### src/rtl/noise_acq_sampler.sv
// noise_acq_sampler: paces ADC conversions inside the n_acq window, streams each sample out and sums them.
// Latency: first adc_conv 1 cycle after the registered start edge; dout/dout_valid 1 cycle after adc_valid.
// Backpressure: dout is a single holding register; an unconsumed sample is overwritten and overrun is set.
module noise_acq_sampler #(
    parameter int CLK_DIV     = 40,
    parameter int ADC_W       = 12,
    parameter int ACC_W       = 32,
    parameter int MAX_SAMPLES = 1024
) (
    input  logic             clk_sys,
    input  logic             rst_n,
    input  logic             n_acq,
    output logic             adc_conv,
    input  logic             adc_valid,
    input  logic [ADC_W-1:0] adc_data,
    output logic [ADC_W-1:0] dout,
    output logic             dout_valid,
    input  logic             dout_ready,
    output logic [ACC_W-1:0] acc_sum,
    output logic [15:0]      sample_cnt,
    output logic             acq_done,
    output logic             overrun,
    output logic             timeout_err,
    output logic             sat
);

    localparam int               DIV_W    = (CLK_DIV > 1) ? $clog2(CLK_DIV) : 1;
    localparam logic [DIV_W-1:0] DIV_LAST = DIV_W'(CLK_DIV - 1);
    localparam logic [DIV_W-1:0] DIV_ONE  = DIV_W'(1);
    localparam logic [15:0]      CNT_CAP  = 16'(MAX_SAMPLES);

    typedef enum logic [1:0] {
        IDLE = 2'd0,
        RUN  = 2'd1,
        CONV = 2'd2,
        DONE = 2'd3
    } state_t;

    state_t           state_q;
    state_t           state_d;
    logic             n_acq_q;
    logic             start_pend_q;
    logic             stop_seen_q;
    logic [DIV_W-1:0] div_q;

    logic             n_acq_rise;
    logic             start;
    logic             accept;
    logic             tmo;
    logic             div_last;
    logic             stop_req;
    logic             cap_hit;
    logic             xfer;
    logic [15:0]      cnt_next;
    logic [ACC_W:0]   sum_ext;

    // Window edge detection. The registered copy resets high so a window
    // that is already open when reset releases is not mistaken for a new one.
    assign n_acq_rise = n_acq & ~n_acq_q;

    // A start is taken only from IDLE, either from a live edge or one
    // remembered while DONE was being signalled.
    assign start    = (state_q == IDLE) && (n_acq_rise || start_pend_q);
    assign accept   = (state_q == CONV) && adc_valid;
    assign tmo      = (state_q == CONV) && !adc_valid && div_last;
    assign div_last = (div_q == DIV_LAST);
    assign stop_req = !n_acq || stop_seen_q;
    assign cnt_next = sample_cnt + 16'd1;
    assign cap_hit  = accept && (cnt_next == CNT_CAP);
    assign xfer     = dout_valid && dout_ready;

    // One extra bit catches accumulator overflow for saturation.
    assign sum_ext  = {1'b0, acc_sum} + {{(ACC_W + 1 - ADC_W){1'b0}}, adc_data};

    // State register.
    always_ff @(posedge clk_sys or negedge rst_n) begin
        if (!rst_n) begin
            state_q <= IDLE;
        end else begin
            state_q <= state_d;
        end
    end

    // Next-state logic: a conversion in flight always completes before stopping.
    always_comb begin
        state_d = state_q;
        case (state_q)
            IDLE: begin
                if (start) begin
                    state_d = RUN;
                end
            end
            RUN: begin
                if (!n_acq) begin
                    state_d = DONE;
                end else if (div_q == '0) begin
                    state_d = CONV;
                end
            end
            CONV: begin
                if (accept) begin
                    state_d = (cap_hit || stop_req) ? DONE : RUN;
                end else if (tmo) begin
                    state_d = stop_req ? DONE : RUN;
                end
            end
            DONE: begin
                state_d = IDLE;
            end
            default: begin
                state_d = IDLE;
            end
        endcase
    end

    // Output decode: convert pulse on the divider zero slot, done pulse for the single DONE cycle.
    always_comb begin
        adc_conv = 1'b0;
        acq_done = 1'b0;
        case (state_q)
            RUN:     adc_conv = n_acq && (div_q == '0);
            DONE:    acq_done = 1'b1;
            default: begin
                adc_conv = 1'b0;
                acq_done = 1'b0;
            end
        endcase
    end

    // Edge-detect register and the edge remembered while in DONE.
    always_ff @(posedge clk_sys or negedge rst_n) begin
        if (!rst_n) begin
            n_acq_q      <= 1'b1;
            start_pend_q <= 1'b0;
        end else begin
            n_acq_q <= n_acq;
            if (start) begin
                start_pend_q <= 1'b0;
            end else if ((state_q == DONE) && n_acq_rise) begin
                start_pend_q <= 1'b1;
            end
        end
    end

    // Remember a window close seen mid-conversion, in case n_acq bounces back high.
    always_ff @(posedge clk_sys or negedge rst_n) begin
        if (!rst_n) begin
            stop_seen_q <= 1'b0;
        end else if ((state_q == CONV) && (state_d == CONV)) begin
            stop_seen_q <= stop_seen_q | !n_acq;
        end else begin
            stop_seen_q <= 1'b0;
        end
    end

    // Sample-period divider: free-runs through RUN and CONV so the conversion
    // schedule does not slip when a sample arrives early or times out.
    always_ff @(posedge clk_sys or negedge rst_n) begin
        if (!rst_n) begin
            div_q <= '0;
        end else if (start) begin
            div_q <= '0;
        end else if ((state_q == RUN) || (state_q == CONV)) begin
            div_q <= div_last ? '0 : (div_q + DIV_ONE);
        end else begin
            div_q <= '0;
        end
    end

    // Window totals: cleared on start, held after the window for firmware to read.
    always_ff @(posedge clk_sys or negedge rst_n) begin
        if (!rst_n) begin
            acc_sum    <= '0;
            sample_cnt <= '0;
            sat        <= 1'b0;
        end else if (start) begin
            acc_sum    <= '0;
            sample_cnt <= '0;
            sat        <= 1'b0;
        end else if (accept) begin
            sample_cnt <= cnt_next;
            if (sum_ext[ACC_W]) begin
                acc_sum <= '1;
                sat     <= 1'b1;
            end else begin
                acc_sum <= sum_ext[ACC_W-1:0];
            end
        end
    end

    // Sticky error flags, cleared on start.
    always_ff @(posedge clk_sys or negedge rst_n) begin
        if (!rst_n) begin
            overrun     <= 1'b0;
            timeout_err <= 1'b0;
        end else if (start) begin
            overrun     <= 1'b0;
            timeout_err <= 1'b0;
        end else begin
            if (accept && dout_valid && !dout_ready) begin
                overrun <= 1'b1;
            end
            if (tmo) begin
                timeout_err <= 1'b1;
            end
        end
    end

    // Output holding register: a new sample always wins over a pending one;
    // a transfer in the same cycle as a new sample is not an overrun.
    always_ff @(posedge clk_sys or negedge rst_n) begin
        if (!rst_n) begin
            dout       <= '0;
            dout_valid <= 1'b0;
        end else if (accept) begin
            dout       <= adc_data;
            dout_valid <= 1'b1;
        end else if (xfer) begin
            dout_valid <= 1'b0;
        end
    end

endmodule

### config.mk
export PLATFORM = asap7
export DESIGN_NAME = noise_acq_sampler
export DESIGN_NICKNAME = d
export VERILOG_FILES = /design/src/rtl/noise_acq_sampler.sv
export SDC_FILE = /design/constraint.sdc
export NUM_CORES = 1
export LEC_CHECK = 0
export ABC_CLOCK_PERIOD_IN_PS = 580
export BUFFER_PORTS_ARGS = -buffer_cell BUFx2_ASAP7_75t_R
export CAP_MARGIN = 30
export CORE_MARGIN = 1.2
export CORE_UTILIZATION = 45
export CORNER = BC
export DETAILED_ROUTE_END_ITERATION = 7
export PLACE_DENSITY_LB_ADDON = 0.3
export SLEW_MARGIN = 20
export SYNTH_ARGS = -nofsm -noshare
export SYNTH_HDL_FRONTEND = slang
export SYNTH_SLANG_ARGS = --single-unit
export TNS_END_PERCENT = 50
### constraint.sdc
# times in ps, capacitances in fF
create_clock -name clk_sys -period 580 [get_ports clk_sys]
set_input_delay 174 -clock clk_sys [delete_from_list [all_inputs] [get_ports clk_sys]]
set_output_delay 174 -clock clk_sys [all_outputs]
set_load 1 [all_outputs]
### asap7_excerpts/config.mk
# Excerpt of asap7/config.mk
# A value set with ?= is a default, which the design's own settings replace.
export DONT_USE_CELLS          = *x1p*_ASAP7* *xp*_ASAP7*
export DONT_USE_CELLS          += SDF* ICG*
export PLACE_DENSITY ?= 0.60
export MIN_ROUTING_LAYER       ?= M2
export MIN_CLK_ROUTING_LAYER   ?= M4
export MAX_ROUTING_LAYER       ?= M7
### asap7_excerpts/tech.lef
# Excerpt of asap7/lef/asap7_tech_1x_201209.lef
LAYER M2
  TYPE ROUTING ;
  DIRECTION HORIZONTAL ;
  WIDTH 0.018 ;
  PITCH 0.045 0.036 ;
END M2
LAYER M3
  TYPE ROUTING ;
  DIRECTION VERTICAL ;
  PITCH 0.036 ;
  WIDTH 0.018 ;
END M3
LAYER M4
  TYPE ROUTING ;
  DIRECTION HORIZONTAL ;
  PITCH 0.048 ;
  WIDTH 0.024 ;
END M4
LAYER M5
  TYPE ROUTING ;
  DIRECTION VERTICAL ;
  PITCH 0.048 ;
  WIDTH 0.024 ;
END M5
LAYER M6
  TYPE ROUTING ;
  DIRECTION HORIZONTAL ;
  PITCH 0.064 ;
  WIDTH 0.032 ;
END M6
LAYER M7
  TYPE ROUTING ;
  DIRECTION VERTICAL ;
  PITCH 0.064 ;
  WIDTH 0.032 ;
  TYPE ROUTING ;
  DIRECTION VERTICAL ;
END M7
# Excerpt of asap7/lef/asap7sc7p5t_28_R_1x_220121a.lef
SITE asap7sc7p5t
  CLASS CORE ;
  SIZE 0.054 BY 0.270 ;
END asap7sc7p5t
### asap7_excerpts/setRC.tcl
# Excerpt of asap7/setRC.tcl
# Resistance in kohm and capacitance in fF, per um of wire. Final timing uses extracted values instead.
set_layer_rc -layer M2 -resistance 4.62311E-02 -capacitance 1.84542E-01
set_layer_rc -layer M3 -resistance 3.63251E-02 -capacitance 1.53955E-01
set_layer_rc -layer M4 -resistance 2.03083E-02 -capacitance 1.89434E-01
set_layer_rc -layer M5 -resistance 1.93005E-02 -capacitance 1.71593E-01
set_layer_rc -layer M6 -resistance 1.18619E-02 -capacitance 1.76146E-01
set_layer_rc -layer M7 -resistance 1.25311E-02 -capacitance 1.47030E-01
set_wire_rc -signal -resistance 3.23151E-02 -capacitance 1.73323E-01
set_wire_rc -clock -resistance 5.13971E-02 -capacitance 1.44549E-01
### asap7_excerpts/cells.lib
/* Parts of the Liberty data used for synthesis and timing (excerpt, values as in the source).
   Cells: for some kinds of gate, the type with the most instances after synthesis (run 1). Some
   cells of the worst setup path after synthesis (run 1) are included. Delay tables are given for
   some arcs of that path. Where several tables fit an arc's edges, the slowest sets its delay;
   tables that set no delay on this path are left out. The other tables are samples, cut to their
   first index points. Units and nominal conditions, the same in each file, are given once. Other
   cells, attributes and tables are omitted. */
/* asap7/lib/NLDM/asap7sc7p5t_AO_RVT_FF_nldm_211120.lib.gz */
library (asap7sc7p5t_AO_RVT_FF_nldm_211120) {
  delay_model : table_lookup;
  capacitive_load_unit (1,ff);
  leakage_power_unit : "1pW";
  time_unit : "1ps";
  voltage_unit : "1V";
  nom_temperature : 0;
  nom_voltage : 0.77;
  operating_conditions (PVT_0P77V_0C) {
    process : 1;
    temperature : 0;
    voltage : 0.77;
  }
  lu_table_template (delay_template_7x7_x1) {
    variable_1 : input_net_transition;
    variable_2 : total_output_net_capacitance;
  }
  cell (AO21x1_ASAP7_75t_R) {
    area : 0.08748;
    leakage_power () {
      value : 82.0151;
    }
    pin (Y) {
      direction : output;
      function : "(A1 * A2) + (B)";
      timing () {
        related_pin : "B";
        timing_sense : positive_unate;
        timing_type : combinational;
        when : "(!A1 * A2)";
        cell_rise (delay_template_7x7_x1) {
          index_1 ("5, 10, 20, 40, 80, 160, 320");
          index_2 ("0.72, 1.44, 2.88, 5.76, 11.52, 23.04, 46.08");
          values ( \
            "10.343, 12.4777, 16.3956, 24.0208, 39.1377, 69.298, 129.574", \
            "11.8318, 13.9384, 17.8686, 25.4949, 40.6422, 70.8095, 131.094", \
            "13.9533, 16.1035, 20.0729, 27.7224, 42.8609, 73.0289, 133.312", \
            "16.7949, 18.9545, 22.9151, 30.5959, 45.7958, 75.9679, 136.258", \
            "20.3276, 22.5761, 26.5879, 34.2678, 49.4493, 79.7124, 140.036", \
            "24.4726, 26.9243, 31.0385, 38.7229, 53.9251, 84.197, 144.622", \
            "28.6874, 31.5124, 35.9731, 43.7917, 58.9716, 89.3005, 149.705" \
          );
        }
      }
    }
    pin (A1) {
      direction : input;
      capacitance : 0.620008;
      rise_capacitance : 0.620008;
      fall_capacitance : 0.611597;
    }
    pin (A2) {
      direction : input;
      capacitance : 0.634173;
      rise_capacitance : 0.634173;
      fall_capacitance : 0.634001;
    }
    pin (B) {
      direction : input;
      capacitance : 0.634463;
      rise_capacitance : 0.626818;
      fall_capacitance : 0.634463;
    }
  }
}
/* asap7/lib/NLDM/asap7sc7p5t_INVBUF_RVT_FF_nldm_220122.lib.gz */
library (asap7sc7p5t_INVBUF_RVT_FF_nldm_211120) {
  cell (INVx1_ASAP7_75t_R) {
    area : 0.04374;
    leakage_power () {
      value : 32.6162;
    }
    pin (Y) {
      direction : output;
      function : "!A";
    }
    pin (A) {
      direction : input;
      capacitance : 0.683716;
      rise_capacitance : 0.683678;
      fall_capacitance : 0.683716;
    }
  }
}
/* asap7/lib/NLDM/asap7sc7p5t_SIMPLE_RVT_FF_nldm_211120.lib.gz */
library (asap7sc7p5t_SIMPLE_RVT_FF_nldm_250407) {
  lu_table_template (delay_template_7x7) {
    variable_1 : input_net_transition;
    variable_2 : total_output_net_capacitance;
  }
  cell (AND2x2_ASAP7_75t_R) {
    area : 0.08748;
    cell_leakage_power : 91.3895;
    leakage_power () {
      value : 91.3895;
    }
    pin (Y) {
      direction : output;
      function : "(A * B)";
    }
    pin (A) {
      direction : input;
      capacitance : 0.565527;
      rise_capacitance : 0.565527;
      fall_capacitance : 0.554236;
    }
    pin (B) {
      direction : input;
      capacitance : 0.577011;
      rise_capacitance : 0.576139;
      fall_capacitance : 0.577011;
    }
  }
  cell (AND3x1_ASAP7_75t_R) {
    area : 0.08748;
    pin (Y) {
      direction : output;
      function : "(A * B * C)";
      timing () {
        related_pin : "B";
        timing_sense : positive_unate;
        timing_type : combinational;
        cell_rise (delay_template_7x7) {
          index_1 ("5, 10, 20, 40, 80, 160, 320");
          index_2 ("0.72, 1.44, 2.88, 5.76, 11.52, 23.04, 46.08");
          values ( \
            "16.7725, 19.377, 23.8259, 31.8249, 47.072, 77.2787, 137.556", \
            "17.7186, 20.3156, 24.7689, 32.771, 48.0234, 78.2219, 138.515", \
            "19.5793, 22.1907, 26.653, 34.652, 49.9277, 80.1295, 140.418", \
            "22.2795, 24.9614, 29.5257, 37.6974, 53.023, 83.2383, 143.532", \
            "26.2325, 28.9676, 33.5729, 41.7565, 57.2065, 87.5833, 147.897", \
            "31.7725, 34.6854, 39.4779, 47.7063, 63.1082, 93.4879, 153.993", \
            "39.2848, 42.629, 47.7858, 56.3258, 71.9671, 102.407, 162.912" \
          );
        }
      }
    }
    pin (A) {
      direction : input;
      capacitance : 0.653322;
      rise_capacitance : 0.652422;
      fall_capacitance : 0.653322;
    }
    pin (B) {
      direction : input;
      capacitance : 0.612447;
      rise_capacitance : 0.612447;
      fall_capacitance : 0.601276;
    }
    pin (C) {
      direction : input;
      capacitance : 0.645417;
      rise_capacitance : 0.645417;
      fall_capacitance : 0.633478;
    }
  }
  cell (OR3x1_ASAP7_75t_R) {
    area : 0.08748;
    cell_leakage_power : 72.8067;
    leakage_power () {
      value : 72.8067;
    }
    pin (Y) {
      direction : output;
      function : "(A) + (B) + (C)";
    }
    pin (A) {
      direction : input;
      capacitance : 0.653695;
      rise_capacitance : 0.653695;
      fall_capacitance : 0.652467;
    }
    pin (B) {
      direction : input;
      capacitance : 0.613187;
      rise_capacitance : 0.60146;
      fall_capacitance : 0.613187;
    }
    pin (C) {
      direction : input;
      capacitance : 0.646268;
      rise_capacitance : 0.633163;
      fall_capacitance : 0.646268;
    }
  }
}
/* asap7/lib/NLDM/asap7sc7p5t_SEQ_RVT_FF_nldm_220123.lib */
library (asap7sc7p5t_SEQ_RVT_FF_nldm_220123) {
  power_lut_template (passive_power_template_7x1) {
    variable_1 : input_transition_time;
  }
  cell (DFFASRHQNx1_ASAP7_75t_R) {
    area : 0.37908;
    leakage_power () {
      value : 190.671;
    }
    pin (QN) {
      direction : output;
      function : "IQN";
    }
    pin (CLK) {
      direction : input;
      capacitance : 0.503152;
      rise_capacitance : 0.503152;
      fall_capacitance : 0.502958;
      internal_power () {
        when : "(!D * !RESETN * !SETN * !QN)";
        rise_power (passive_power_template_7x1) {
          index_1 ("5, 10, 20");
          values ( \
            "0.3345, 0.32966, 0.324972" \
          );
        }
      }
    }
    pin (D) {
      direction : input;
      capacitance : 0.623429;
      rise_capacitance : 0.623429;
      fall_capacitance : 0.620511;
    }
    pin (RESETN) {
      direction : input;
      capacitance : 0.802909;
      rise_capacitance : 0.802909;
      fall_capacitance : 0.800303;
    }
    pin (SETN) {
      direction : input;
      capacitance : 1.16446;
      rise_capacitance : 1.16211;
      fall_capacitance : 1.16446;
    }
    ff (IQN,IQNN) {
      clear : "!SETN";
      clocked_on : "CLK";
      next_state : "!D";
      preset : "!RESETN";
    }
  }
}
## After elaboration in Yosys (flattened, before gate mapping)

Cells that the tools add are included.

- $add $sub $neg: 3
- Equality and inequality tests: 6
- Mux-type cells: 30
- Bitwise operators: 3
- Reductions and logical operators: 27

Operators with widths:

| operator | number |
|---|---|
| 2-to-1 mux 32 bit | 3 |
| adder 32 x 12 -> 33 bit | 1 |
| 2-to-1 mux 16 bit | 2 |
| 2-to-1 mux 6 bit | 3 |
| adder 16 x 1 -> 16 bit (second input constant) | 1 |
| == test 16 x 11 -> 1 bit (second input constant) | 1 |
| 2-to-1 mux 1 bit | 14 |
| 2-to-1 mux 2 bit | 7 |
| nonzero test 2 bit | 6 |
| logical AND 1 bit | 11 |
| one-hot mux 2 bit (4 select lines) | 1 |
| adder 6 x 1 -> 6 bit (second input constant) | 1 |
| == test 2 bit (second input constant) | 3 |
| == test 6 bit (second input constant) | 1 |
| zero test 6 bit | 1 |
| logical OR 1 bit | 4 |
| zero test 1 bit | 3 |
| == test 2 x 1 -> 1 bit (second input constant) | 1 |
| zero test 2 bit | 1 |
| AND reduction 2 bit | 1 |
| bitwise AND 1 bit | 1 |
| inverter 1 bit | 1 |
| bitwise OR 1 bit | 1 |

- Register bits: 75
- Input port bits: 17
- Output and inout bits: 66

## Depth between registers and ports, before layout

Gate-level depths: netlist (run 1).

- Depth in word-level cells: 10
- Gate-level depth with buffers: 10

## Worst setup path after synthesis (run 1)

OpenSTA, ideal clock, no wires.

- Kind: input to register
- Start: input port adc_data[0]
- End: register acc_sum[26]
- Data arrival time: 361.8 ps
- Required time: 565.5 ps
- Path slack: 203.7 ps
- Stages on the path: 9
- Cells stage by stage: NAND2x1 FAx1 AO21x1 AO211x2 AND3x1 AO32x2 AND3x2 AND5x1 OR3x2

- Word-level cells in the longest chain between the ends: 4

RTL lines:

| element | RTL line | source |
|---|---|---|
| from (decl) | 15 | `input logic [ADC_W-1:0] adc_data,` |
| adder 32 x 12 -> 33 bit | 73 | `assign sum_ext = {1'b0, acc_sum} + {{(ACC_W + 1 - ADC_W){1'b0}}, adc_data};` |
| 2-to-1 mux 32 bit | 182 | `if (sum_ext[ACC_W]) begin` |
| 2-to-1 mux 32 bit | 180 | `end else if (accept) begin` |
| 2-to-1 mux 32 bit | 176 | `end else if (start) begin` |
| to (signal assigned) | 186 | `acc_sum <= sum_ext[ACC_W-1:0];` |
| to (decl) | 19 | `output logic [ACC_W-1:0] acc_sum,` |

Every way passes these cells. The select of a mux whose other input is x is not followed.
A chain may end at the register's enable or synchronous reset.

## Worst setup path after layout (run 1)

- Start: input port n_acq
- End: output port adc_conv

- Word-level cells in the longest chain between the ends: 2

RTL lines:

| element | RTL line | source |
|---|---|---|
| from (decl) | 12 | `input logic n_acq,` |
| logical AND 1 bit | 121 | `RUN: adc_conv = n_acq && (div_q == '0);` |
| 2-to-1 mux 1 bit | 120 | `case (state_q)` |
| to (decl) | 13 | `output logic adc_conv,` |

Every way passes these cells.

## The excerpt's cells in the synthesized netlist (run 1)

Instances and area:

| cell | number | total area (um^2) |
|---|---|---|
| DFFASRHQNx1 | 75 | 28.431 |
| INVx1 | 75 | 3.280 |
| AO21x1 | 44 | 3.849 |
| AND2x2 | 35 | 3.062 |
| AND3x1 | 34 | 2.974 |
| OR3x1 | 31 | 2.712 |
| other types (39) | 250 | 28.125 |
| all cells | 544 | 72.433 |

## Worst setup path after synthesis (run 1), arc by arc

OpenSTA, ideal clock, no wires.

- Kind: input to register
- Arrival at the input port: 174.0 ps

Arc by arc:

| cell | arc | edge in and out | input transition (ps) | fanout | output load (fF) | cell delay (ps) | output arrival (ps) |
|---|---|---|---|---|---|---|---|
| NAND2x1 | B -> Y | rise -> fall | 0.0 | 1 | 1.65 | 5.6 | 179.6 |
| FAx1 | CI -> CON | fall -> rise | 12.0 | 2 | 1.64 | 20.5 | 200.1 |
| AO21x1 | B -> Y | rise -> rise | 37.6 | 2 | 1.42 | 18.6 | 218.6 |
| AO211x2 | A1 -> Y | rise -> rise | 11.7 | 3 | 2.16 | 23.8 | 242.5 |
| AND3x1 | B -> Y | rise -> rise | 11.7 | 2 | 1.06 | 19.3 | 261.7 |
| AO32x2 | B2 -> Y | rise -> rise | 11.2 | 6 | 3.64 | 26.4 | 288.1 |
| AND3x2 | B -> Y | rise -> rise | 17.7 | 7 | 5.01 | 29.5 | 317.6 |
| AND5x1 | E -> Y | rise -> rise | 21.0 | 1 | 0.63 | 30.8 | 348.4 |
| OR3x2 | C -> Y | rise -> rise | 12.1 | 1 | 0.62 | 13.3 | 361.8 |

- Data arrival time: 361.8 ps
- Required time: 565.5 ps
- Path slack: 203.7 ps

==> impl_summary.txt, run 1 <==
----------------------------------------------------
[Status]
  Outcome ... finished, final reports clean

[Finish]
  Signed area change from the synthesized netlist to the final layout ... 17.4%
  Non-filler instance count after layout ... 788
  Fin nets ... 709
  Post-route cell area ... 85.0 µm²
  # fillers ... 855
  Core utilization of the finished layout ... 0.542
  Most common library cell in the layout ignoring fill and taps ... BUFx2_ASAP7_75t_R
  Most frequent cells in the layout ... BUFx2_ASAP7_75t_R, INVx1_ASAP7_75t_R, DFFASRHQNx1_ASAP7_75t_R, TIEHIx1_ASAP7_75t_R, AO21x1_ASAP7_75t_R
  Share of final-layout standard cells stronger than drive strength 1 ... 0.309
  # diodes ... 0

[Floorplan]
  Initial core utilization ... 0.462
  Y dimension of the die ... 15.1 µm
  Total core area ... 157 µm²
  Die Outline Area ... 228 µm²
  Cell row count ... 46
  Chip width ... 15.1 µm
  I/O pins ... 83

[Critical path]
  Crit path cell chain ... BUFx2 > AND4x1 > BUFx2
  Category of cells accounting for the largest share of critical-path delay ... buffers and inverters
  Category of the worst setup path launch point ... primary input
  Critical setup path kind ... in -> out
  Cell mode on critical path ... BUFx2_ASAP7_75t_R
  Required time of the critical path ... 406 ps
  Arrival @ worst endpoint ... 228 ps
  Slowest cell on the critical path ... AND4x1_ASAP7_75t_R
  Worst Path Max Fanout ... 7
  Crit path capture type ... output pin
  Delay of the slowest cell on the worst path ... 22 ps
  Total buffers and inverters traversed by the critical path ... 2

[Run]
  Max-cap violations ... 0

[GRT]
  Largest net degree at the start of global routing ... 35
  Global Route Usage Sum ... 0.0845
  Residual overflow from global routing ... 0
  Global-route wire length before repair ... 2.51 mm
  Vias in the first global route ... 5126

[Drt]
  Detail Route M3 WL ... 758 µm
  Number of violations reported at the end of detailed-routing iteration 0 ... 122
  Sum of M4 wire segment lengths after detailed routing ... 164 µm
  Length of the first detailed-routing pass in iterations ... 4
  Vias post-DR ... 5632
  Vias per cell ... 7.15
  Detailed Route WL ... 1.57 mm
  Remaining number of nets flagged by the antenna check after routing ... 0
  DRT M2 WL ... 598 µm
  Remaining DRCs ... 0
  Routed wire per std cell ... 1.99 µm

[Synthesis]
  Top cells by area in the synthesized netlist ... DFFASRHQNx1_ASAP7_75t_R, AO21x1_ASAP7_75t_R, INVx1_ASAP7_75t_R
  Proportion of register bits with asynchronous set or reset after synthesis ... 1.00
  Post-synthesis cell area ... 72.4 µm²
  Number of different library cells in the post-synthesis netlist ... 45
  Per-instance average area after synthesis ... 0.133 µm²
  Share of the synthesized area in the top cell type ... 0.393
  Dominant synthesized flop cell ... DFFASRHQNx1_ASAP7_75t_R
  Share of synthesized area occupied by flip-flops and latches ... 0.393
  Number of standard cells after synthesis ... 544
  Number of warnings printed during yosys synthesis ... 1
  Post-synthesis cell type with the largest combined area ... DFFASRHQNx1_ASAP7_75t_R
  Number of register bits inferred by synthesis ... 75

[Clock network]
  Clk buf depth ... 2
  Clk Tree Root Cell ... BUFx4_ASAP7_75t_R
  Clock slew seen by the registers of the worst setup and hold paths ... 18 ps
  Clock tree from TritonCTS ... built
  Post-CTS setup buffers ... 0
  Num Clock Sinks ... 75
  Source-to-sink clock delay at the later pin of the worst-skew pair ... 48 ps
  Number of buffers inserted during clock tree synthesis ... 9
  Post-CTS resize count ... 0
  H-Tree Depth ... 3
  Number of buffers added to fix hold violations after cts ... 0

[Placed design]
  Count of buffers inserted at the top-level ports ... 82
  Cell Count Post-Placement ... 772
  Post-place instance area ... 83.2 µm²
  Placed wire-length estimate after detailed placement ... 1.19 mm
  Final weighted congestion in routability-driven placement ... 0.565

[Hold path]
  Class of the most critical hold timing path ... reg -> reg

[STA]
  Max-slew violation count ... 0
  Largest clock skew in the final design ... 3.25 ps
  Final worst path period need ... 402 ps
  Max Clock Freq ... 2490 MHz
  Setup repair after global routing missed its margin ... no
  Final cycle utilization of the critical path ... 0.693
  Slew headroom ... 0.500
  Sum Neg Setup Slack ... 0 ps
  Total of endpoints with negative setup slack in the final report ... 0
  Actual slew at the worst max-slew pin ... 160 ps
  Number of failing hold endpoints at the final stage ... 0

[Pwr]
  Final total power ... 843 µW
  Power per cell area ... 9920 nW/µm²
  Leakage power total ... 43.3 nW
  Peak supply drop ... 2.01 mV

----------------------------------------------------
==> area by class of cell <==
class / count / area (µm²) / area share
timing repair buffer: 88 / 6.97 / 0.0820
multi-input combinational: 356 / 37.9 / 0.446
clock buffer: 12 / 1.40 / 0.0165
inverter: 86 / 3.94 / 0.0463
clock inverter: 4 / 0.394 / 0.00463
tie: 75 / 3.28 / 0.0386
tap: 92 / 2.68 / 0.0316
sequential: 75 / 28.4 / 0.334
==> logic make-up (layout without fill, tap and decap cells) <==
group | count (synthesis) | after routing | synth area share
xor+xnor | 22 | 22 | 0.0491
buf+inv | 112 | 190 | 0.0835
simple gates | 203 | 203 | 0.261
other cells | 1 | 75 | 0.000604
compound gates | 128 | 128 | 0.207
flops | 75 | 75 | 0.393
fa+ha+maj | 3 | 3 | 0.00644
==> worst reg2reg max path: cells and delay by family, from the launching register on <==
kind | cells | stage delay [ps]
simple gates | 4 | 128
compound gates | 1 | 14
flops | 1 | 71
buf+inv | 2 | 78
==> worst paths after layout <==
path                                   from          end  slack, ps  depth (start not counted)
max in group asynchronous             rst_n   acc_sum[5]        369                          3
worst max register to register   state_q[1]  acc_sum[27]        275                          7
worst min register to register  timeout_err  timeout_err         40                          1
min in group asynchronous             rst_n  acc_sum[17]        131                          1
worst min-delay path            timeout_err  timeout_err         40                          1
worst max-delay path                  n_acq     adc_conv        178                          3
==> power by group <==
group	internal [mW]	total (mW)	switching [mW]
registers	0.213	0.270	0.0570
clock network	0.0638	0.140	0.0759
logic	0.217	0.434	0.216
total	0.494	0.843	0.349
==> per-layer routing <==
layer,vias up,GRT usage,part of all wire
M6,0,0,0
M7,-,0,0
M2,3125,0.193,0.38
M1,2081,-,-
M4,54,0.0274,0.10
M5,0,0.0255,0.028
M3,372,0.166,0.48
==> cells in the mapped netlist (5+ instances only) <==
library cell	number
OA21x2_ASAP7_75t_R	12
AND2x2_ASAP7_75t_R	35
AOI21x1_ASAP7_75t_R	12
AO22x1_ASAP7_75t_R	8
XNOR2x2_ASAP7_75t_R	16
OR2x2_ASAP7_75t_R	13
OR4x1_ASAP7_75t_R	12
DFFASRHQNx1_ASAP7_75t_R	75
AND4x1_ASAP7_75t_R	19
BUFx2_ASAP7_75t_R	21
AO221x1_ASAP7_75t_R	5
AOI211x1_ASAP7_75t_R	9
OA211x2_ASAP7_75t_R	6
NAND2x1_ASAP7_75t_R	25
NOR2x1_ASAP7_75t_R	19
OAI21x1_ASAP7_75t_R	12
AO21x1_ASAP7_75t_R	44
INVx2_ASAP7_75t_R	10
OR3x1_ASAP7_75t_R	31
AND3x1_ASAP7_75t_R	34
OAI22x1_ASAP7_75t_R	5
INVx1_ASAP7_75t_R	75
AO32x1_ASAP7_75t_R	7
==> flip-flops by register name, indices dropped and copies added, names as in the netlist <==
| register | flops |
|---|---|
| overrun | 1 |
| start_pend_q | 1 |
| sat | 1 |
| n_acq_q | 1 |
| dout_valid | 1 |
| sample_cnt | 16 |
| dout | 12 |
| state_q | 2 |
| acc_sum | 32 |
| div_q | 6 |
| stop_seen_q | 1 |
| timeout_err | 1 |
==> per-stage QoR <==
stage               hold WS [ps]  setup WS, ps
finish                      40.0           178
global route                41.4           176
CTS                         40.2           178
detailed placement          40.1           177
global placement            39.8           179
floorplan                   38.3           204
Power figures use the tool's default switching activity.
==> run 2, diff against run 1 <==
--- a/config.mk
+++ b/config.mk
@@ -5,7 +5,8 @@
 export SDC_FILE = /design/constraint.sdc
 export NUM_CORES = 1
 export LEC_CHECK = 0
-export ABC_CLOCK_PERIOD_IN_PS = 580
+export ABC_AREA = 1
+export ABC_CLOCK_PERIOD_IN_PS = 415
 export BUFFER_PORTS_ARGS = -buffer_cell BUFx2_ASAP7_75t_R
 export CAP_MARGIN = 30
 export CORE_MARGIN = 1.2
==> constraint.sdc (replaced) <==
# times in ps, capacitances in fF
create_clock -name clk_sys -period 415 [get_ports clk_sys]
set_input_delay 124.5 -clock clk_sys [delete_from_list [all_inputs] [get_ports clk_sys]]
set_output_delay 124.5 -clock clk_sys [all_outputs]
set_load 1 [all_outputs]
==> impl_summary.txt, run 2 <==
----------------------------------------------------
[Critical path]
  Worst Path Max Fanout ... 6 (was 7)
  Worst setup startpoint ... n_acq (unchanged)
  Category of cells accounting for the largest share of critical-path delay ... simple AND/OR/NAND/NOR gates (was buffers and inverters)
  Delay of the slowest cell on the worst path ... 20 ps (was 22 ps)
  Slowest cell on the critical path ... AND2x2_ASAP7_75t_R (was AND4x1_ASAP7_75t_R)
  Required time of the critical path ... 291 ps (was 406 ps)
  Crit path cell chain ... BUFx2 > AND2x2 > AND3x1 > BUFx2 (was BUFx2 > AND4x1 > BUFx2)
  Arrival @ worst endpoint ... 195 ps (was 228 ps)
  Critical R2R Launch ... state_q[0] (was state_q[1])
  RR Endpoint ... acc_sum[2] (was acc_sum[27])
  Instance count on the critical path ... 4 (was 3)
  Critical setup path kind ... in -> out (unchanged)
  Cell mode on critical path ... BUFx2_ASAP7_75t_R (unchanged)
  R2R depth ... 8 (was 7)
  Worst setup path endpoint ... adc_conv (unchanged)
  Category of the worst setup path launch point ... primary input (unchanged)
  Crit path capture type ... output pin (unchanged)
  Total buffers and inverters traversed by the critical path ... 2 (unchanged)
  FF-to-FF setup slack ... 115 ps (was 275 ps)

[Finish]
  # diodes ... 0 (unchanged)
  Post-route cell area ... 92.8 µm² (was 85.0 µm²)
  Core utilization of the finished layout ... 0.541 (was 0.542)
  Flip-flop count of the largest register after layout ... 32 (unchanged)
  Signed area change from the synthesized netlist to the final layout ... 16.7% (was 17.4%)
  Non-filler instance count after layout ... 901 (was 788)
  Fin nets ... 818 (was 709)
  Share of final-layout standard cells stronger than drive strength 1 ... 0.217 (was 0.309)
  Register with the most flip-flops ... acc_sum (unchanged)
  Most frequent cells in the layout ... INVx1_ASAP7_75t_R, BUFx2_ASAP7_75t_R, NOR2x1_ASAP7_75t_R (was BUFx2_ASAP7_75t_R, INVx1_ASAP7_75t_R, DFFASRHQNx1_ASAP7_75t_R, TIEHIx1_ASAP7_75t_R, AO21x1_ASAP7_75t_R)
  Largest registers ... acc_sum (32), sample_cnt (16), dout (12) (unchanged)
  Most common library cell in the layout ignoring fill and taps ... INVx1_ASAP7_75t_R (was BUFx2_ASAP7_75t_R)

[Clock network]
  Number of buffers added to fix hold violations after cts ... 0 (unchanged)
  Clk buf depth ... 2 (unchanged)
  Source-to-sink clock delay at the later pin of the worst-skew pair ... 50 ps (was 48 ps)
  Num Clock Sinks ... 75 (unchanged)
  Post-CTS setup buffers ... 0 (unchanged)
  Clock tree from TritonCTS ... built (unchanged)
  Number of buffers inserted during clock tree synthesis ... 9 (unchanged)
  Post-CTS resize count ... 0 (unchanged)
  Clock slew seen by the registers of the worst setup and hold paths ... 21 ps (was 18 ps)
  Clk Tree Root Cell ... BUFx4_ASAP7_75t_R (unchanged)
  H-Tree Depth ... 3 (unchanged)

[Synthesis]
  Number of warnings printed during yosys synthesis ... 1 (unchanged)
  Share of the synthesized area in the top cell type ... 0.358 (was 0.393)
  Top cells by area in the synthesized netlist ... DFFASRHQNx1_ASAP7_75t_R, NOR2x1_ASAP7_75t_R, OAI21x1_ASAP7_75t_R (was DFFASRHQNx1_ASAP7_75t_R, AO21x1_ASAP7_75t_R, INVx1_ASAP7_75t_R)
  Number of standard cells after synthesis ... 642 (was 544)
  Number of different library cells in the post-synthesis netlist ... 31 (was 45)
  Top post-synthesis cells by count ... INVx1_ASAP7_75t_R, NOR2x1_ASAP7_75t_R, DFFASRHQNx1_ASAP7_75t_R (was DFFASRHQNx1_ASAP7_75t_R, INVx1_ASAP7_75t_R, AO21x1_ASAP7_75t_R)
  Post-synthesis cell area ... 79.5 µm² (was 72.4 µm²)
  Post-synthesis cell type with the largest combined area ... DFFASRHQNx1_ASAP7_75t_R (unchanged)
  Proportion of register bits with asynchronous set or reset after synthesis ... 1.00 (unchanged)
  Number of register bits inferred by synthesis ... 75 (unchanged)
  Per-instance average area after synthesis ... 0.124 µm² (was 0.133 µm²)
  Dominant synthesized flop cell ... DFFASRHQNx1_ASAP7_75t_R (unchanged)
  Dominant cell by count in the synthesized netlist ... INVx1_ASAP7_75t_R
  Share of synthesized area occupied by flip-flops and latches ... 0.358 (was 0.393)

[Pwr]
  Cell Int Power ... 566 µW (was 494 µW)
  Power per cell area ... 11400 nW/µm² (was 9920 nW/µm²)
  Leakage power total ... 46.9 nW (was 43.3 nW)
  Fraction of power spent switching nets ... 0.464 (was 0.414)
  Comb pwr share ... 0.523 (was 0.515)
  Peak supply drop ... 4.01 mV (was 2.01 mV)
  Net Switching ... 490 µW (was 349 µW)
  Power share of the sequential group ... 0.305 (was 0.320)
  Portion of total power attributed to the clock network ... 0.172 (was 0.166)

[Placed design]
  Cell Count Post-Placement ... 885 (was 772)
  Post-place instance area ... 91.0 µm² (was 83.2 µm²)
  Final weighted congestion in routability-driven placement ... 0.609 (was 0.565)
  Count of buffers inserted at the top-level ports ... 82 (unchanged)
  Placed wire-length estimate after detailed placement ... 1.35 mm (was 1.19 mm)

[Drt]
  Remaining DRCs ... 0 (unchanged)
  Detailed Route WL ... 1.76 mm (was 1.57 mm)
  Vias post-DR ... 6062 (was 5632)
  Length of the first detailed-routing pass in iterations ... 4 (unchanged)
  Routed wire per std cell ... 1.95 µm (was 1.99 µm)
  Vias per cell ... 6.73 (was 7.15)
  Number of violations reported at the end of detailed-routing iteration 0 ... 125 (was 122)
  Remaining number of nets flagged by the antenna check after routing ... 0 (unchanged)

[Floorplan]
  Cell row count ... 48 (was 46)
  Y dimension of the die ... 15.7 µm (was 15.1 µm)
  Die Outline Area ... 246 µm² (was 228 µm²)
  Total core area ... 171 µm² (was 157 µm²)
  Chip width ... 15.7 µm (was 15.1 µm)
  Initial core utilization ... 0.464 (was 0.462)
  I/O pins ... 83 (unchanged)

[Hold path]
  Class of the most critical hold timing path ... reg -> reg (unchanged)

[Status]
  Outcome ... finished, final reports clean (unchanged)

[STA]
  Largest clock skew in the final design ... 3.84 ps (was 3.25 ps)
  Final worst path period need ... 320 ps
  Final cycle utilization of the critical path ... 0.771
  Max Clock Freq ... 3130 MHz
  Slew headroom ... 0.449 (was 0.500)
  Actual slew at the worst max-slew pin ... 176 ps (was 160 ps)
  Worst hold margin ... 39.8 ps (was 40.0 ps)
  Max-slew violation count ... 0 (unchanged)
  Setup repair after global routing missed its margin ... no (unchanged)
  Sum Neg Setup Slack ... 0 ps (unchanged)
  Total of endpoints with negative setup slack in the final report ... 0 (unchanged)
  Number of failing hold endpoints at the final stage ... 0 (unchanged)

[GRT]
  Largest net degree at the start of global routing ... 45 (was 35)
  Global Route Usage Sum ... 0.0868 (was 0.0845)
  Residual overflow from global routing ... 0 (unchanged)
  Global-route wire length before repair ... 2.75 mm (was 2.51 mm)
  Vias in the first global route ... 5448 (was 5126)

[Run]
  Max-cap violations ... 0 (unchanged)

----------------------------------------------------
-- run 2: area by class of cell --
cell class	instances	area, µm²
tap	96	2.80
sequential	75	28.4
tie	75	3.28
timing repair buffer	90	6.74
multi-input combinational	415	43.8
clock buffer	10	0.991
inverter	134	5.93
clock inverter	6	0.802
fill	919	78.7
-- run 2: worst min-delay path by stage --
stage               cells after the start  slack [ps]        endpoint           start
floorplan                               1          38  sample_cnt[15]  sample_cnt[15]
global placement                        1          39  sample_cnt[15]  sample_cnt[15]
CTS                                     1          40  sample_cnt[15]  sample_cnt[15]
detailed placement                      1          40  sample_cnt[15]  sample_cnt[15]
finish                                  1          40             sat             sat
global route                            1          41  sample_cnt[15]  sample_cnt[15]
-- run 2: routing by layer --
layer,vias up,GRT usage,wire length (µm)
M7,-,0,0
M1,2280,-,-
M6,0,0,0
M5,0,0.0213,49
M2,3363,0.204,678
M3,360,0.174,859
M4,59,0.0227,167
-- run 2: cell families after synthesis --
family                     after synthesis  synth area share
buffers and inverters                  151            0.0911
DFF                                     75             0.358
and+or+nand+nor                        228             0.268
adders and majority gates                1           0.00257
xor gates and xnor gates                28            0.0568
AOI/OAI and AO/OA                      158             0.223
other                                    1          0.000550
-- run 2: through the flow --
step	power (mW)	worst slack, ps
after floorplan	0.772	79.8
after global routing	1.10	87.7
final	1.06	95.0
after detailed placement	0.882	77.1
after global placement	0.877	82.2
after CTS	1.06	94.0
-- run 2: power groups by stage --
| stage | registers, mW | logic, mW | clock network [mW] |
|---|---|---|---|
| after floorplan | 0.324 | 0.447 | 0 |
| after global placement | 0.328 | 0.549 | 0 |
| after detailed placement | 0.329 | 0.553 | 0 |
| after CTS | 0.323 | 0.555 | 0.183 |
| after global routing | 0.327 | 0.580 | 0.192 |
| final | 0.322 | 0.552 | 0.182 |
==> run 3, diff against run 2 <==
--- a/config.mk
+++ b/config.mk
@@ -6,7 +6,7 @@
 export NUM_CORES = 1
 export LEC_CHECK = 0
 export ABC_AREA = 1
-export ABC_CLOCK_PERIOD_IN_PS = 415
+export ABC_CLOCK_PERIOD_IN_PS = 300
 export BUFFER_PORTS_ARGS = -buffer_cell BUFx2_ASAP7_75t_R
 export CAP_MARGIN = 30
 export CORE_MARGIN = 1.2
==> constraint.sdc (replaced) <==
# times in ps, capacitances in fF
create_clock -name clk_sys -period 300 [get_ports clk_sys]
set_input_delay 90 -clock clk_sys [delete_from_list [all_inputs] [get_ports clk_sys]]
set_output_delay 90 -clock clk_sys [all_outputs]
set_load 1 [all_outputs]
==> impl_summary.txt, run 3 (synthesized netlist as in run 2, its figures left out) <==
----------------------------------------------------
[Drt]
  Remaining DRCs ... 0 (unchanged)
  Length of the first detailed-routing pass in iterations ... 3 (was 4)
  Routed wire per std cell ... 1.89 µm (was 1.95 µm)
  Vias post-DR ... 6072 (was 6062)
  Vias per cell ... 6.63 (was 6.73)
  Number of violations reported at the end of detailed-routing iteration 0 ... 126 (was 125)
  Remaining number of nets flagged by the antenna check after routing ... 0 (unchanged)
  Detailed Route WL ... 1.73 mm (was 1.76 mm)

[Placed design]
  Count of buffers inserted at the top-level ports ... 82 (unchanged)
  Placed wire-length estimate after detailed placement ... 1.39 mm (was 1.35 mm)
  Pre-CTS setup slack ... 9.40 ps (was 77.1 ps)
  Final weighted congestion in routability-driven placement ... 0.595 (was 0.609)

[Pwr]
  Comb pwr share ... 0.530 (was 0.523)
  Peak supply drop ... 4.96 mV (was 4.01 mV)
  Portion of total power attributed to the clock network ... 0.168 (was 0.172)
  Net Switching ... 672 µW (was 490 µW)
  Fraction of power spent switching nets ... 0.454 (was 0.464)
  Power per cell area ... 15800 nW/µm² (was 11400 nW/µm²)
  Cell Int Power ... 809 µW (was 566 µW)
  Power share of the sequential group ... 0.302 (was 0.305)
  Leakage power total ... 48.7 nW (was 46.9 nW)

[Finish]
  # diodes ... 0 (unchanged)
  Largest registers ... acc_sum (32), sample_cnt (16), dout (12) (unchanged)
  Fin nets ... 833 (was 818)
  # fillers ... 935 (was 919)
  Signed area change from the synthesized netlist to the final layout ... 18.2% (was 16.7%)
  Flip-flop count of the largest register after layout ... 32 (unchanged)
  Core utilization of the finished layout ... 0.548 (was 0.541)
  Area of the multi-input gates ... 43.8 µm² (about the same)
  Most common library cell in the layout ignoring fill and taps ... INVx1_ASAP7_75t_R (unchanged)
  Most frequent cells in the layout ... INVx1_ASAP7_75t_R, BUFx2_ASAP7_75t_R, NOR2x1_ASAP7_75t_R (unchanged)
  Register area ... 28.4 µm² (unchanged)
  Register with the most flip-flops ... acc_sum (unchanged)
  Share of final-layout standard cells stronger than drive strength 1 ... 0.234 (was 0.217)

[Clock network]
  Clk Tree Root Cell ... BUFx4_ASAP7_75t_R (unchanged)
  Number of buffers inserted during clock tree synthesis ... 9 (unchanged)
  Post-CTS resize count ... 0 (unchanged)
  H-Tree Depth ... 3 (unchanged)
  Num Clock Sinks ... 75 (unchanged)
  Source-to-sink clock delay at the later pin of the worst-skew pair ... 49 ps (was 50 ps)
  Number of buffers added to fix hold violations after cts ... 0 (unchanged)
  Clock tree from TritonCTS ... built (unchanged)
  Clk buf depth ... 2 (unchanged)
  Clock slew seen by the registers of the worst setup and hold paths ... 20 ps (was 21 ps)
  Post-CTS setup buffers ... 0 (unchanged)

[Floorplan]
  Initial core utilization ... 0.464 (unchanged)
  Chip width ... 15.7 µm (unchanged)
  I/O pins ... 83 (unchanged)
  Y dimension of the die ... 15.7 µm (unchanged)
  Cell row count ... 48 (unchanged)
  Total core area ... 171 µm² (unchanged)
  Die Outline Area ... 246 µm² (unchanged)

[Hold path]
  Class of the most critical hold timing path ... reg -> reg (unchanged)

[Critical path]
  Arrival @ worst endpoint ... 193 ps (was 195 ps)
  Worst Path Max Fanout ... 3 (was 6)
  Category of the worst setup path launch point ... flop (was primary input)
  Cell mode on critical path ... AND2x2_ASAP7_75t_R (was BUFx2_ASAP7_75t_R)
  Delay of the slowest cell on the worst path ... 51 ps (was 20 ps)
  Crit path cell chain ... AND2x2 > AND4x1 > AND2x2 > AND3x1 > BUFx2 (was BUFx2 > AND2x2 > AND3x1 > BUFx2)
  Crit path capture type ... output pin (unchanged)
  Critical setup path kind ... reg -> out (was in -> out)
  Required time of the critical path ... 210 ps (was 291 ps)
  Slowest cell on the critical path ... DFFASRHQNx1_ASAP7_75t_R (was AND2x2_ASAP7_75t_R)

[STA]
  Total of endpoints with negative setup slack in the final report ... 0 (unchanged)
  Setup repair after global routing missed its margin ... no (unchanged)
  Worst hold margin ... 39.9 ps (was 39.8 ps)
  Largest clock skew in the final design ... 3.46 ps (was 3.84 ps)
  Actual slew at the worst max-slew pin ... 96.6 ps (was 176 ps)
  Max Clock Freq ... 3530 MHz
  Final worst path period need ... 283 ps
  Final setup margin ... 16.6 ps (was 95.0 ps)
  Slew headroom ... 0.698 (was 0.449)
  Final cycle utilization of the critical path ... 0.945
  Number of failing hold endpoints at the final stage ... 0 (unchanged)
  Max-slew violation count ... 0 (unchanged)

[GRT]
  Global-route wire length before repair ... 2.79 mm (was 2.75 mm)
  Global Route Usage Sum ... 0.0877 (was 0.0868)
  Vias in the first global route ... 5741 (was 5448)
  Residual overflow from global routing ... 0 (unchanged)
  Largest net degree at the start of global routing ... 27 (was 45)

[Status]
  Outcome ... finished, final reports clean (unchanged)

[Run]
  Max-cap violations ... 0 (unchanged)

----------------------------------------------------
-- run 3: path summary, 6_finish.rpt --
kind,start,end,slack (ps),cells past startpoint
hold reg to reg,sample_cnt[15],sample_cnt[15],40,1
min in group asynchronous,rst_n,acc_sum[26],44,1
setup / recovery,div_q[3],adc_conv,17,5
setup reg to reg,acc_sum[5],acc_sum[13],46,10
hold / removal,sample_cnt[15],sample_cnt[15],40,1
max in group asynchronous,rst_n,acc_sum[5],196,2
-- run 3: critical path: cells and delay by family, from the launching register on --
family	cells	cell delay, ps
and+or+nand+nor	4	79
DFF	1	51
buffers and inverters	1	14
-- run 3: metrics by stage --
step	TNS, ps	instance area, µm²	power, mW	instances
floorplan	-0.495	82.8	1.07	716
global placement	0	92.4	1.24	900
detailed placement	0	92.4	1.24	900
CTS	0	94.0	1.49	916
global route	0	94.0	1.54	916
finish	0	94.0	1.48	916
-- run 3: cell type report --
cell class              count  area share
clock buffers              11      0.0124
inverters                 134      0.0633
clock inverters             5     0.00465
repair buffers            105      0.0862
well taps                  96      0.0298
flip-flops and latches     75       0.302
tie cells                  75      0.0349
multi-input cells         415       0.466
-- run 3: power by group through the flow --
stage / clock [mW] / sequential [mW] / combinational [mW]
2_1_floorplan: 0 / 0.449 / 0.621
5_1_grt: 0.264 / 0.452 / 0.827
4_1_cts: 0.252 / 0.448 / 0.790
6_report: 0.249 / 0.447 / 0.785
3_3_place_gp: 0 / 0.454 / 0.783
3_5_place_dp: 0 / 0.456 / 0.787
-- run 3: metal layers --
layer,part of all wire,wire length [µm],GRT usage
M2,0.38,654,0.200
M3,0.49,851,0.178
M4,0.10,180,0.0225
M5,0.028,48,0.0256
M6,0,0,0
M7,0,0,0
